==> config.mk <==
export PLATFORM = asap7
export DESIGN_NAME = move_arbiter
export DESIGN_NICKNAME = d
export VERILOG_FILES = /design/src/rtl/move_arbiter.sv
export SDC_FILE = /design/constraint.sdc
export NUM_CORES = 1
export LEC_CHECK = 0
export BUFFER_PORTS_ARGS = -buffer_cell BUFx2_ASAP7_75t_R
export CAP_MARGIN = 20
export CORE_ASPECT_RATIO = 0.5
export CORE_MARGIN = 1.5
export CORE_UTILIZATION = 60
export CORNER = WC
export CTS_CLUSTER_DIAMETER = 8
export DETAILED_ROUTE_END_ITERATION = 7
export GPL_TIMING_DRIVEN = 1
export PLACE_DENSITY = 0.82
export SETUP_SLACK_MARGIN = 20.0
export SLEW_MARGIN = 20
export SYNTH_ARGS = -nofsm -noshare
export SYNTH_HDL_FRONTEND = slang
export SYNTH_SLANG_ARGS = --single-unit
==> constraint.sdc <==
# times in ps, capacitances in fF
create_clock -name clk -period 1810 [get_ports clk]
set_input_delay 90.5 -clock clk [delete_from_list [all_inputs] [get_ports clk]]
set_output_delay 90.5 -clock clk [all_outputs]
set_load 1 [all_outputs]
==> src/rtl/move_arbiter.sv <==
// Cursor-movement arbiter: paces IR-remote and pushbutton direction requests
// with a step tick and drives a saturating cursor position without preemption.
module move_arbiter #(
    parameter int TICK_DIV   = 2500000,
    parameter int HOLD_TICKS = 3,
    parameter int X_MAX      = 15,
    parameter int Y_MAX      = 15,
    parameter int X_START    = 7,
    parameter int Y_START    = 7
) (
    input  logic       clk,
    input  logic       reset,
    input  logic [1:0] ir_dir_x,
    input  logic [1:0] ir_dir_y,
    input  logic       ir_valid,
    input  logic [1:0] btn_dir_x,
    input  logic [1:0] btn_dir_y,
    output logic [3:0] pos_x,
    output logic [3:0] pos_y,
    output logic       step,
    output logic [1:0] owner
);

    // state | meaning
    // IDLE  | no source active, cursor parked
    // IR    | latched IR command owns the cursor until its hold expires
    // BTN   | pushbuttons own the cursor while any axis is pressed
    typedef enum logic [1:0] {
        IDLE = 2'd0,
        IR   = 2'd1,
        BTN  = 2'd2
    } state_t;

    localparam int CW = $clog2(TICK_DIV);

    state_t        state, next_state;
    logic [CW-1:0] tick_cnt;
    logic          tick;
    logic [3:0]    hold_cnt;
    logic [1:0]    ir_cmd_x, ir_cmd_y;
    logic          ir_active, btn_active;
    logic [1:0]    dir_x, dir_y;
    logic [3:0]    nxt_x, nxt_y;

    function automatic logic [3:0] move_axis(input logic [3:0] p, input logic [1:0] d,
                                             input logic [3:0] lim);
        move_axis = p;
        if (d == 2'd0 && p != 4'd0)
            move_axis = p - 4'd1;
        else if (d == 2'd1 && p < lim)
            move_axis = p + 4'd1;
    endfunction

    assign tick       = (tick_cnt == CW'(TICK_DIV - 1));
    assign ir_active  = (hold_cnt != 4'd0) && (!ir_cmd_x[1] || !ir_cmd_y[1]);
    assign btn_active = !btn_dir_x[1] || !btn_dir_y[1];

    always_comb begin
        next_state = IDLE;
        case (state)
            IR:      next_state = ir_active ? IR : (btn_active ? BTN : IDLE);
            default: next_state = btn_active ? BTN : (ir_active ? IR : IDLE);
        endcase
    end

    // The incoming owner's direction is applied on the same tick as the grant.
    always_comb begin
        dir_x = 2'd2;
        dir_y = 2'd2;
        if (next_state == IR) begin
            dir_x = ir_cmd_x;
            dir_y = ir_cmd_y;
        end else if (next_state == BTN) begin
            dir_x = btn_dir_x;
            dir_y = btn_dir_y;
        end
    end

    assign nxt_x = move_axis(pos_x, dir_x, 4'(X_MAX));
    assign nxt_y = move_axis(pos_y, dir_y, 4'(Y_MAX));

    always_ff @(posedge clk or posedge reset) begin
        if (reset) begin
            tick_cnt <= '0;
            hold_cnt <= 4'd0;
            ir_cmd_x <= 2'd2;
            ir_cmd_y <= 2'd2;
            state    <= IDLE;
            pos_x    <= 4'(X_START);
            pos_y    <= 4'(Y_START);
            step     <= 1'b0;
        end else begin
            tick_cnt <= tick ? '0 : tick_cnt + CW'(1);

            // A fresh command reloads the hold even on a tick cycle.
            if (ir_valid) begin
                ir_cmd_x <= ir_dir_x;
                ir_cmd_y <= ir_dir_y;
                hold_cnt <= 4'(HOLD_TICKS);
            end else if (tick && hold_cnt != 4'd0) begin
                hold_cnt <= hold_cnt - 4'd1;
            end

            if (tick) begin
                state <= next_state;
                pos_x <= nxt_x;
                pos_y <= nxt_y;
                step  <= (nxt_x != pos_x) || (nxt_y != pos_y);
            end else begin
                step  <= 1'b0;
            end
        end
    end

    assign owner = state;

endmodule

==> results.json, run 1 <==
{
  "viasPerCell": 6.862,
  "yosysSeqAreaShare_pct": 48.19,
  "netlist_instances": 216,
  "r2r-end": "tick_cnt[21]$_DFF_PP0_",
  "synth_area_per_cell_um2": 0.1493,
  "grt_pass1_wl_um": 896,
  "path_cells": "OR5x2 > OR5x2 > OR4x2 > OR5x2 > OR3x1 > OA211x2 > AO21x2",
  "cts_max_level": 2,
  "fin_crit_ps": 685.2,
  "grt_use_total_pct": 6.196,
  "clock_tree.root_cell": "BUFx2",
  "dieArea_um2": 109.4,
  "r2r-start": "tick_cnt[0]$_DFF_PP0_",
  "post_drt_wl_per_cell_um": 1.655,
  "hold_viol_final": 0,
  "drt_first_pass_iters": 2,
  "die_w_um": 13.37,
  "maxCapViolations": 0,
  "cp_slowest_cell": "DFFASRHQNx1",
  "route.vias.total": 2189,
  "r2r_cells": 7,
  "initial_utilization_pct": 64.34,
  "cp-start-kind": "flop",
  "cts_setup_buffers": 0,
  "globalplace.congestion": 0.5049,
  "rsz0062_at_grt": "no",
  "rows": 18,
  "drt_iter0_markers": 57,
  "critical_path_required_ps": 1894,
  "cts_resized": 0,
  "hpwl_um": 405.4,
  "clk_latency_ps": 84,
  "dpl_cell_area_um2": 36.45,
  "slew_headroom_pct": 33.10,
  "multi_input_area_um2": 15.18,
  "layout-drive-gt1-share_pct": 30.39,
  "grt_max_degree": 31,
  "skew_ps": 8.922,
  "syn-cell-area_um2": 32.25,
  "slew_viol_final": 0,
  "critPathMaxFanout": 5,
  "cts-buffers-inserted": 5,
  "hold_path.class": "in2async",
  "final.fill_count": 278,
  "p_leak_nw": 390.2,
  "area_growth_pct": 14.96,
  "power.total_mw": 0.02799,
  "worstSetupEndpointType": "flop",
  "fin_area_um2": 37.08,
  "max_freq_mhz": 1459,
  "drc": 0,
  "io_pins": 22,
  "cts_tree": "built",
  "whs_ps": 10.65,
  "path_class": "reg2reg",
  "port_buffers": 21,
  "wirelength_um": 528,
  "synth-seq-cells": 41,
  "cts_hold_buffers": 0,
  "overflow": 0,
  "rrSetupSlack_ps": 1125,
  "worst_slew_pin_slew_ps": 214.1,
  "core_area_um2": 50.13,
  "slowest_delay_ps": 130,
  "outcome": "complete, no violations",
  "seq_area_um2": 15.54,
  "drt.antenna.violating_nets": 0,
  "grt_pass1_vias": 1952,
  "yosysWarnings": 1,
  "yosysUniqueCellTypes": 28,
  "cts_max_path_buffers": 2,
  "fin_crit_sh_pct": 37.86,
  "setup_viol": 0,
  "die_height_um": 8.184,
  "cpMostUsedCell": "OR5x2",
  "clkTransAtPathRegs_ps": 63,
  "antenna_cells": 0,
  "crit_arrival_ps": 769,
  "setup_tns_ps": 0,
  "vdd_drop_max_v": 0.0003933,
  "final_net_count": 293,
  "critPathLaunch": "tick_cnt[0]$_DFF_PP0_",
  "powerDensity_nw_per_um2": 754.9,
  "cts.sinks": 41
}
-- final cells by class --
| class | count | area share [%] |
|---|---|---|
| clock buffers | 5 | 0.9831 |
| clock inverters | 3 | 0.7078 |
| inverters | 29 | 3.460 |
| multi-input cells | 142 | 40.94 |
| flip-flops and latches | 41 | 41.92 |
| well taps | 36 | 2.831 |
| tie cells | 41 | 4.837 |
| repair buffers | 22 | 4.326 |
-- per-stage QoR --
stage,util (%),setup WS [ps],std cells
final,73.97,1125,319
after global routing,73.97,1113,319
after CTS,73.97,1125,319
after detailed placement,72.72,1135,311
after global placement,72.72,1144,311
after floorplan,-,1155,256
-- cell usage in the layout, fill, tap and decap left out, drive strengths merged, types with 4 or more instances in the layout --
| cell type | count |
|---|---|
| AND3 | 7 |
| DFFASRHQN | 41 |
| OR4 | 8 |
| AO21 | 12 |
| AND4 | 9 |
| TIEHI | 41 |
| INV | 32 |
| BUF | 27 |
| OR5 | 4 |
| AND2 | 14 |
| XNOR2 | 8 |
| OR3 | 13 |
| OR2 | 6 |
| NAND2 | 10 |
| OAI21 | 10 |
| NOR2 | 11 |
| OA21 | 9 |
| XOR2 | 10 |
-- registers in the layout, summed over array words and instances (netlist names) --
name / count
hold_cnt: 4
pos_y: 4
owner: 2
step: 1
pos_x: 4
ir_cmd_y: 2
ir_cmd_x: 2
tick_cnt: 22
-- per-layer routing --
layer  wire length [um]  vias to the layer above  GRT usage (%)
M1                    -                      823              -
M4                   66                       18          3.009
M3                  251                      151          11.83
M7                    0                        -              0
M6                    0                        0              0
M5                   12                        0          1.565
M2                  199                     1197          14.02
-- synth_stat cells, drive strengths merged --
library cell / instances / share of area (%)
OR5: 4 / 1.6
OA211: 2 / 0.72
XOR2: 10 / 5.0
XNOR2: 8 / 4.0
AND4: 9 / 2.8
AND3: 7 / 1.9
INV: 29 / 3.9
BUF: 3 / 0.68
OR3: 13 / 3.5
AND2: 14 / 3.8
TIEHI: 1 / 0.14
NOR2: 11 / 3.0
AOI211: 2 / 1.1
DFFASRHQN: 41 / 48
OA21: 9 / 2.8
AO21: 12 / 3.3
OR4: 8 / 2.6
AO32: 2 / 0.72
AOI21: 2 / 0.72
OAI21: 10 / 3.6
NAND2: 10 / 2.7
NOR3: 1 / 0.50
OAI22: 2 / 0.90
OR2: 6 / 1.7
-- where the power goes --
part / switching [mW] / total, mW / internal (mW)
Sequential: 0.000175 / 0.0143 / 0.0140
Combinational: 0.00198 / 0.00323 / 0.000955
Clock: 0.00746 / 0.0104 / 0.00298
-- worst max-delay path: cells and delay by family (launching register included) --
| kind | cells | cell delay, ps |
|---|---|---|
| AOI/OAI and AO/OA | 2 | 95 |
| DFF | 1 | 130 |
| and+or+nand+nor | 5 | 459 |
-- cell families (layout without fill, tap and decap cells) --
kind of cell	after synthesis	in the layout	synth area share [%]
and+or+nand+nor	83	83	24.19
DFF	41	41	48.19
xor gates and xnor gates	18	18	8.951
buffers and inverters	32	59	4.611
other	1	41	0.1356
AOI/OAI and AO/OA	41	41	13.92
-- worst max-delay path by stage --
| stage | end | slack (ps) | cells after the start |
|---|---|---|---|
| final | tick_cnt[21]$_DFF_PP0_ | 1125 | 7 |
| after global routing | tick_cnt[21]$_DFF_PP0_ | 1113 | 7 |
| after CTS | tick_cnt[21]$_DFF_PP0_ | 1125 | 7 |
| after detailed placement | tick_cnt[21]$_DFF_PP0_ | 1135 | 7 |
| after global placement | tick_cnt[21]$_DFF_PP0_ | 1144 | 7 |
| after floorplan | tick_cnt[21]$_DFF_PP0_ | 1155 | 7 |
Power figures use the tool's default switching activity.
==> run 2: changes to the inputs <==
--- a/config.mk
+++ b/config.mk
@@ -5,6 +5,7 @@
 export SDC_FILE = /design/constraint.sdc
 export NUM_CORES = 1
 export LEC_CHECK = 0
+export ABC_AREA = 1
 export BUFFER_PORTS_ARGS = -buffer_cell BUFx2_ASAP7_75t_R
 export CAP_MARGIN = 20
 export CORE_ASPECT_RATIO = 0.5
@@ -14,7 +15,7 @@
 export CTS_CLUSTER_DIAMETER = 8
 export DETAILED_ROUTE_END_ITERATION = 7
 export GPL_TIMING_DRIVEN = 1
-export PLACE_DENSITY = 0.82
+export PLACE_DENSITY = 0.81
 export SETUP_SLACK_MARGIN = 20.0
 export SLEW_MARGIN = 20
 export SYNTH_ARGS = -nofsm -noshare
==> constraint.sdc (replaced) <==
# times in ps, capacitances in fF
create_clock -name clk -period 710 [get_ports clk]
set_input_delay 35.5 -clock clk [delete_from_list [all_inputs] [get_ports clk]]
set_output_delay 35.5 -clock clk [all_outputs]
set_load 1 [all_outputs]
==> run 2 against run 1 <==
Effect of this change: sequential power is 150% higher; wire length increased by 26%; highest routed layer unchanged; fmax up 34%; global-route usage is 0.69 points higher; cell area rose by 20%; setup slack lost 930 ps; via count increased by 20%; hold slack got worse by 7.2 ps; combinational power rose to 3.7 times the previous value.
==> results.json, run 2 <==
{
  "dieArea_um2": 124.4,
  "largest_register_ffs": 22,
  "setup_viol": 0,
  "initial_utilization_pct": 63.35,
  "cts_max_path_buffers": 2,
  "clkTransAtPathRegs_ps": 38,
  "wirelength_um": 666,
  "dpl_cell_area_um2": 43.00,
  "core_area_um2": 60.94,
  "hold_viol_final": 0,
  "cts-buffers-inserted": 5,
  "worstSetupEndpointType": "flop",
  "rrSetupSlack_ps": 199,
  "clk_latency_ps": 84,
  "antenna_cells": 0,
  "cts_max_level": 2,
  "grt_pass1_vias": 2448,
  "layout_common_cells": "INVx1 (48), DFFASRHQNx1 (41), TIEHIx1 (41)",
  "slew_viol_final": 0,
  "setup_tns_ps": 0,
  "drt_iter0_markers": 63,
  "area_growth_pct": 15.26,
  "powerDensity_nw_per_um2": 1810,
  "synth_common_cells": "INVx1 (49), DFFASRHQNx1 (41), NOR2x1 (30)",
  "outcome": "complete, no violations",
  "layout_commonest_cell": "INVx1",
  "post_drt_wl_per_cell_um": 1.665,
  "grt_use_total_pct": 6.883,
  "hold_path.class": "in2reg",
  "fin_area_um2": 44.50,
  "final.fill_count": 311,
  "syn-cell-area_um2": 38.61,
  "die_w_um": 14.34,
  "layout-drive-gt1-share_pct": 22.50,
  "maxCapViolations": 0,
  "crit_arrival_ps": 564,
  "synth_area_per_cell_um2": 0.1364,
  "grt_pass1_wl_um": 1132,
  "skew_ps": 5.407,
  "port_buffers": 21,
  "p_leak_nw": 447.0,
  "clock_tree.root_cell": "BUFx4",
  "cts.sinks": 41,
  "cts_tree": "built",
  "io_pins": 22,
  "slew_headroom_pct": 31.66,
  "critical_path_required_ps": 763,
  "max_freq_mhz": 1959,
  "path_class": "reg2reg",
  "instances_no_fill": 400,
  "critPathMaxFanout": 6,
  "ys_top_cells_by_area": "DFFASRHQNx1 (40%), NOR2x1 (6.8%), OAI21x1 (6.0%), NAND2x1 (5.7%), INVx1 (5.6%)",
  "globalplace.congestion": 0.5936,
  "fin_crit_sh_pct": 71.90,
  "drt.antenna.violating_nets": 0,
  "netlist_instances": 283,
  "top_register": "tick_cnt",
  "die_height_um": 8.672,
  "worst_slew_pin_slew_ps": 218.7,
  "grt_max_degree": 32,
  "synth_top_cell_by_area": "DFFASRHQNx1",
  "fin_crit_ps": 510.5,
  "vdd_drop_max_v": 0.001585,
  "synth_top_cell_area_share_pct": 40.26,
  "overflow": 0,
  "synth_most_common_cell": "INVx1",
  "power.total_mw": 0.08056,
  "yosysSeqAreaShare_pct": 40.26,
  "drc": 0,
  "viasPerCell": 6.550,
  "rows": 20,
  "rsz0062_at_grt": "no",
  "synth_ff_type": "DFFASRHQNx1",
  "cp-start-kind": "flop",
  "route.vias.total": 2620,
  "synthArstFlopShare_pct": 100.0,
  "synth-seq-cells": 41,
  "hpwl_um": 514.3,
  "dp.cells": 383,
  "yosysWarnings": 1,
  "final_net_count": 370,
  "drt_first_pass_iters": 4,
  "yosysUniqueCellTypes": 29
}
## run 2: cell types whose count changed after synthesis, moves of 6 or more
| cell | previous run | this run |
|---|---|---|
| NAND2x1 | 10 | 25 |
| NAND2x2 | 0 | 6 |
| OAI21x1 | 10 | 20 |
| XNOR2x2 | 8 | 0 |
| OA21x2 | 9 | 3 |
| AOI21x1 | 2 | 16 |
| NOR2x1 | 11 | 30 |
| NAND3x1 | 0 | 7 |
| INVx1 | 29 | 49 |
| AND2x2 | 14 | 7 |
## run 2: metrics by stage
stage | util, % | setup WS [ps] | hold slack [ps]
floorplan | - | 228.5 | 45.38
global placement | 70.55 | 215.7 | 70.25
detailed placement | 70.55 | 200.7 | 70.56
CTS | 72.42 | 199.9 | 0.2602
global route | 73.01 | 177.1 | 3.144
finish | 73.01 | 199.5 | 3.455
## run 2: cells by family after synthesis
logic type	Yosys count	share of synthesized area (%)
other	1	0.1133
AND/OR/NAND/NOR	113	30.78
buffers and inverters	59	7.289
flip-flops	41	40.26
XOR/XNOR	13	5.438
AO/OA/AOI/OAI	56	16.13
## run 2: final cells by class
class,count,area (um^2),share of cell area [%]
multi-input cells,182,20.21,45.41
flip-flops and latches,41,15.54,34.93
inverters,57,2.683,6.029
repair buffers,31,2.260,5.079
tie cells,41,1.793,4.030
well taps,40,1.166,2.621
clock buffers,6,0.6853,1.540
clock inverters,2,0.1604,0.3604
## run 2: where the power goes
part / leakage (nW) / total [mW] / switching [mW] / internal [mW]
registers: 85.8 / 0.0351 / 0.000954 / 0.0341
logic: 347 / 0.0121 / 0.00803 / 0.00369
clock network: 14.0 / 0.0334 / 0.0187 / 0.0147
total: 447 / 0.0806 / 0.0277 / 0.0525
## run 2: routing by layer
metal | track usage, % | part of all wire [%] | wire length [um]
M7 | 0 | 0 | 0
M5 | 2.103 | 2.9 | 19
M3 | 13.75 | 51 | 340
M4 | 2.560 | 8.4 | 56
M2 | 15.25 | 37 | 249
M6 | 0 | 0 | 0
## run 2: worst paths after layout
kind	cells after the start	to	startpoint
worst max-delay path	11	pos_y[1]$_DFFE_PP1P_	ir_cmd_x[1]$_DFFE_PP1P_
worst min-delay path	3	hold_cnt[1]$_DFFE_PP0P_	ir_valid
worst max register to register	11	pos_y[1]$_DFFE_PP1P_	ir_cmd_x[1]$_DFFE_PP1P_
worst min register to register	0	tick_cnt[0]$_DFF_PP0_	tick_cnt[0]$_DFF_PP0_
max in group asynchronous	4	pos_y[1]$_DFFE_PP1P_	reset
min in group asynchronous	3	tick_cnt[21]$_DFF_PP0_	reset
## run 2: worst max-delay path, stage by stage, from the launching register on
cell and delay [ps]:
DFFASRHQNx1 120, INVx2 33, NAND2x2 21, OAI21x1 43, OAI21x1 53, INVx2 21, OAI21x1 43, NOR2x2 38
INVx3 19, AOI21x1 24, NAND2x1 29, XOR2x1 33
## run 2: timing repair
| action | CTS | global route |
|---|---|---|
| resized for setup | 0 | 0 |
| setup buffers | 0 | 0 |
| hold buffers | 4 | 5 |
| hold endpoints to repair | 4 | 6 |
==> run 3: changes to the inputs <==
--- a/config.mk
+++ b/config.mk
@@ -10,12 +10,12 @@
 export CAP_MARGIN = 20
 export CORE_ASPECT_RATIO = 0.5
 export CORE_MARGIN = 1.5
-export CORE_UTILIZATION = 60
+export CORE_UTILIZATION = 55
 export CORNER = WC
 export CTS_CLUSTER_DIAMETER = 8
 export DETAILED_ROUTE_END_ITERATION = 7
 export GPL_TIMING_DRIVEN = 1
-export PLACE_DENSITY = 0.81
+export PLACE_DENSITY = 0.79
 export SETUP_SLACK_MARGIN = 20.0
 export SLEW_MARGIN = 20
 export SYNTH_ARGS = -nofsm -noshare
==> constraint.sdc (replaced) <==
# times in ps, capacitances in fF
create_clock -name clk -period 454 [get_ports clk]
set_input_delay 22.7 -clock clk [delete_from_list [all_inputs] [get_ports clk]]
set_output_delay 22.7 -clock clk [all_outputs]
set_load 1 [all_outputs]
==> run 3 against run 2 <==
Effect of this change: global-route usage hardly changed; cell area is 11% higher; first-iteration DRC count up 13%; setup slack worse by 200 ps; non-clock buffer count rose by 57; combinational power grew 98%; clock-buffer cell count is 1 lower; flip-flop and latch count did not move; via count is 9.2% higher; hold slack improved by 5.9 ps; critical path depth fell by 2; die area is 6.5% higher; critical path type unchanged; highest routed layer unchanged.
==> results.json, run 3 (synthesis results as in run 2) <==
{
  "overflow": 0,
  "layout-drive-gt1-share_pct": 35.01,
  "wl_m3_um": 383,
  "maxCapViolations": 0,
  "worstSetupEndpointType": "flop",
  "fin_crit_ps": 451.0,
  "rsz0062_at_grt": "yes",
  "switching_share_pct": 36.32,
  "grt_use_total_pct": 6.915,
  "layout_common_cells": "BUFx2 (76), INVx1 (46), DFFASRHQNx1 (41), TIEHIx1 (41), NOR2x1 (29)",
  "instances_no_fill": 459,
  "cts_max_path_buffers": 2,
  "grt_pass1_wl_um": 1211,
  "dp.cells": 414,
  "final_core_util_pct": 73.69,
  "antenna_cells": 0,
  "powerDensity_nw_per_um2": 2588,
  "p_leak_nw": 557.2,
  "cp-start-kind": "flop",
  "worst_slew_pin_slew_ps": 217.3,
  "port_buffers": 21,
  "fin_crit_sh_pct": 99.34,
  "power.total_mw": 0.1279,
  "r2r-start": "ir_cmd_y[1]$_DFFE_PP1P_",
  "dieArea_um2": 132.5,
  "outcome": "complete, no violations",
  "hold_path.class": "in2async",
  "layout_commonest_cell": "BUFx2",
  "critical_path_required_ps": 510,
  "r2r_cells": 9,
  "cts.sinks": 41,
  "fin_area_um2": 49.41,
  "skew_ps": 4.945,
  "drc": 0,
  "hpwl_um": 546.6,
  "core_area_um2": 67.05,
  "initial_utilization_pct": 57.58,
  "crit_arrival_ps": 507,
  "route.vias.total": 2860,
  "final_net_count": 427,
  "p_int_mw": 0.08086,
  "die_height_um": 8.924,
  "drt_first_pass_iters": 3,
  "p_clk_share_pct": 38.6,
  "hold_viol_final": 0,
  "critPathMaxFanout": 5,
  "io_pins": 22,
  "path_class": "reg2reg",
  "clk_latency_ps": 84,
  "largest_register_ffs": 22,
  "wirelength_um": 727,
  "vdd_drop_max_v": 0.001761,
  "setup_viol": 0,
  "area_growth_pct": 27.98,
  "slew_viol_final": 0,
  "pwr-share-comb_pct": 18.8,
  "seq_power_share_pct": 42.6,
  "drt.antenna.violating_nets": 0,
  "slew_headroom_pct": 32.11,
  "post_drt_wl_per_cell_um": 1.584,
  "cts-buffers-inserted": 5,
  "max_freq_mhz": 2217,
  "clock_tree.root_cell": "BUFx4",
  "top_register": "tick_cnt",
  "clkTransAtPathRegs_ps": 40,
  "rows": 21,
  "whs_ps": 9.366,
  "viasPerCell": 6.231,
  "dpl_cell_area_um2": 45.37,
  "rrSetupSlack_ps": 3,
  "r2r-end": "pos_y[1]$_DFFE_PP1P_",
  "cts_max_level": 2,
  "grt_max_degree": 30,
  "grt_pass1_vias": 2685,
  "die_w_um": 14.85,
  "drt_iter0_markers": 71,
  "cts_tree": "built",
  "wl_m4_um": 55,
  "globalplace.congestion": 0.5168,
  "power.switching_mw": 0.04644,
  "wl_m2_um": 272
}
==> run 3: timing repair <==
| item | 4_1_cts | 5_1_grt |
|---|---|---|
| endpoints found under the hold margin | 27 | 0 |
| pin swaps | 12 | 27 |
| resized for setup | 7 | 8 |
| hold buffers | 14 | 0 |
| setup endpoints to repair | 16 | 13 |
| setup buffers | 16 | 7 |
==> run 3: layout make-up <==
type	instances	area, um^2
multi-input combinational	182	20.70
fill	332	17.64
sequential	41	15.54
timing repair buffer	88	6.648
inverter	57	2.726
tie	41	1.793
tap	42	1.225
clock buffer	5	0.5103
clock inverter	3	0.2624
==> run 3: layer usage <==
layer  track usage [%]  up-vias  part of all wire [%]
M4               2.066       19                   7.6
M1                   -     1124                     -
M3               15.38      131                    53
M5               1.648        0                   2.2
M2               14.34     1586                    37
M7                   0        -                     0
M6                   0        0                     0
==> run 3: worst max path at each step <==
stage | endpoint | startpoint | slack (ps)
2_1_floorplan | pos_y[1]$_DFFE_PP1P_ | ir_cmd_y[1]$_DFFE_PP1P_ | -27
6_report | pos_y[1]$_DFFE_PP1P_ | ir_cmd_y[1]$_DFFE_PP1P_ | 3
3_5_place_dp | pos_x[2]$_DFFE_PP1P_ | ir_cmd_y[1]$_DFFE_PP1P_ | -3
4_1_cts | pos_x[2]$_DFFE_PP1P_ | hold_cnt[1]$_DFFE_PP0P_ | 4
3_3_place_gp | pos_x[0]$_DFFE_PP1P_ | ir_cmd_y[1]$_DFFE_PP1P_ | 5
5_1_grt | pos_y[1]$_DFFE_PP1P_ | ir_cmd_y[1]$_DFFE_PP1P_ | -14
==> run 3: worst max-delay path, cell delays in order (launching register included) <==
cell and delay (ps):
DFFASRHQNx1 117, INVx4 22, NAND2x2 21, OAI21x1 32, OAI21x1 43, OAI21x1 46, NAND3x1 49, AOI21x1 30
NAND2x1 28, XOR2x1 34
==> run 3: through the flow <==
stage                     setup slack, ps  TNS (ps)
final                               2.999         0
after global routing               -14.40    -52.70
after CTS                           3.842         0
after detailed placement           -3.458    -3.458
after global placement              5.301         0
after floorplan                    -27.45    -60.96
==> run 3: power by group through the flow <==
stage	Sequential [mW]	Clock, mW	Combinational, mW
floorplan	0.0564	0	0.0148
global placement	0.0561	0	0.0195
detailed placement	0.0562	0	0.0198
CTS	0.0545	0.0499	0.0228
global route	0.0546	0.0521	0.0254
finish	0.0545	0.0493	0.0240
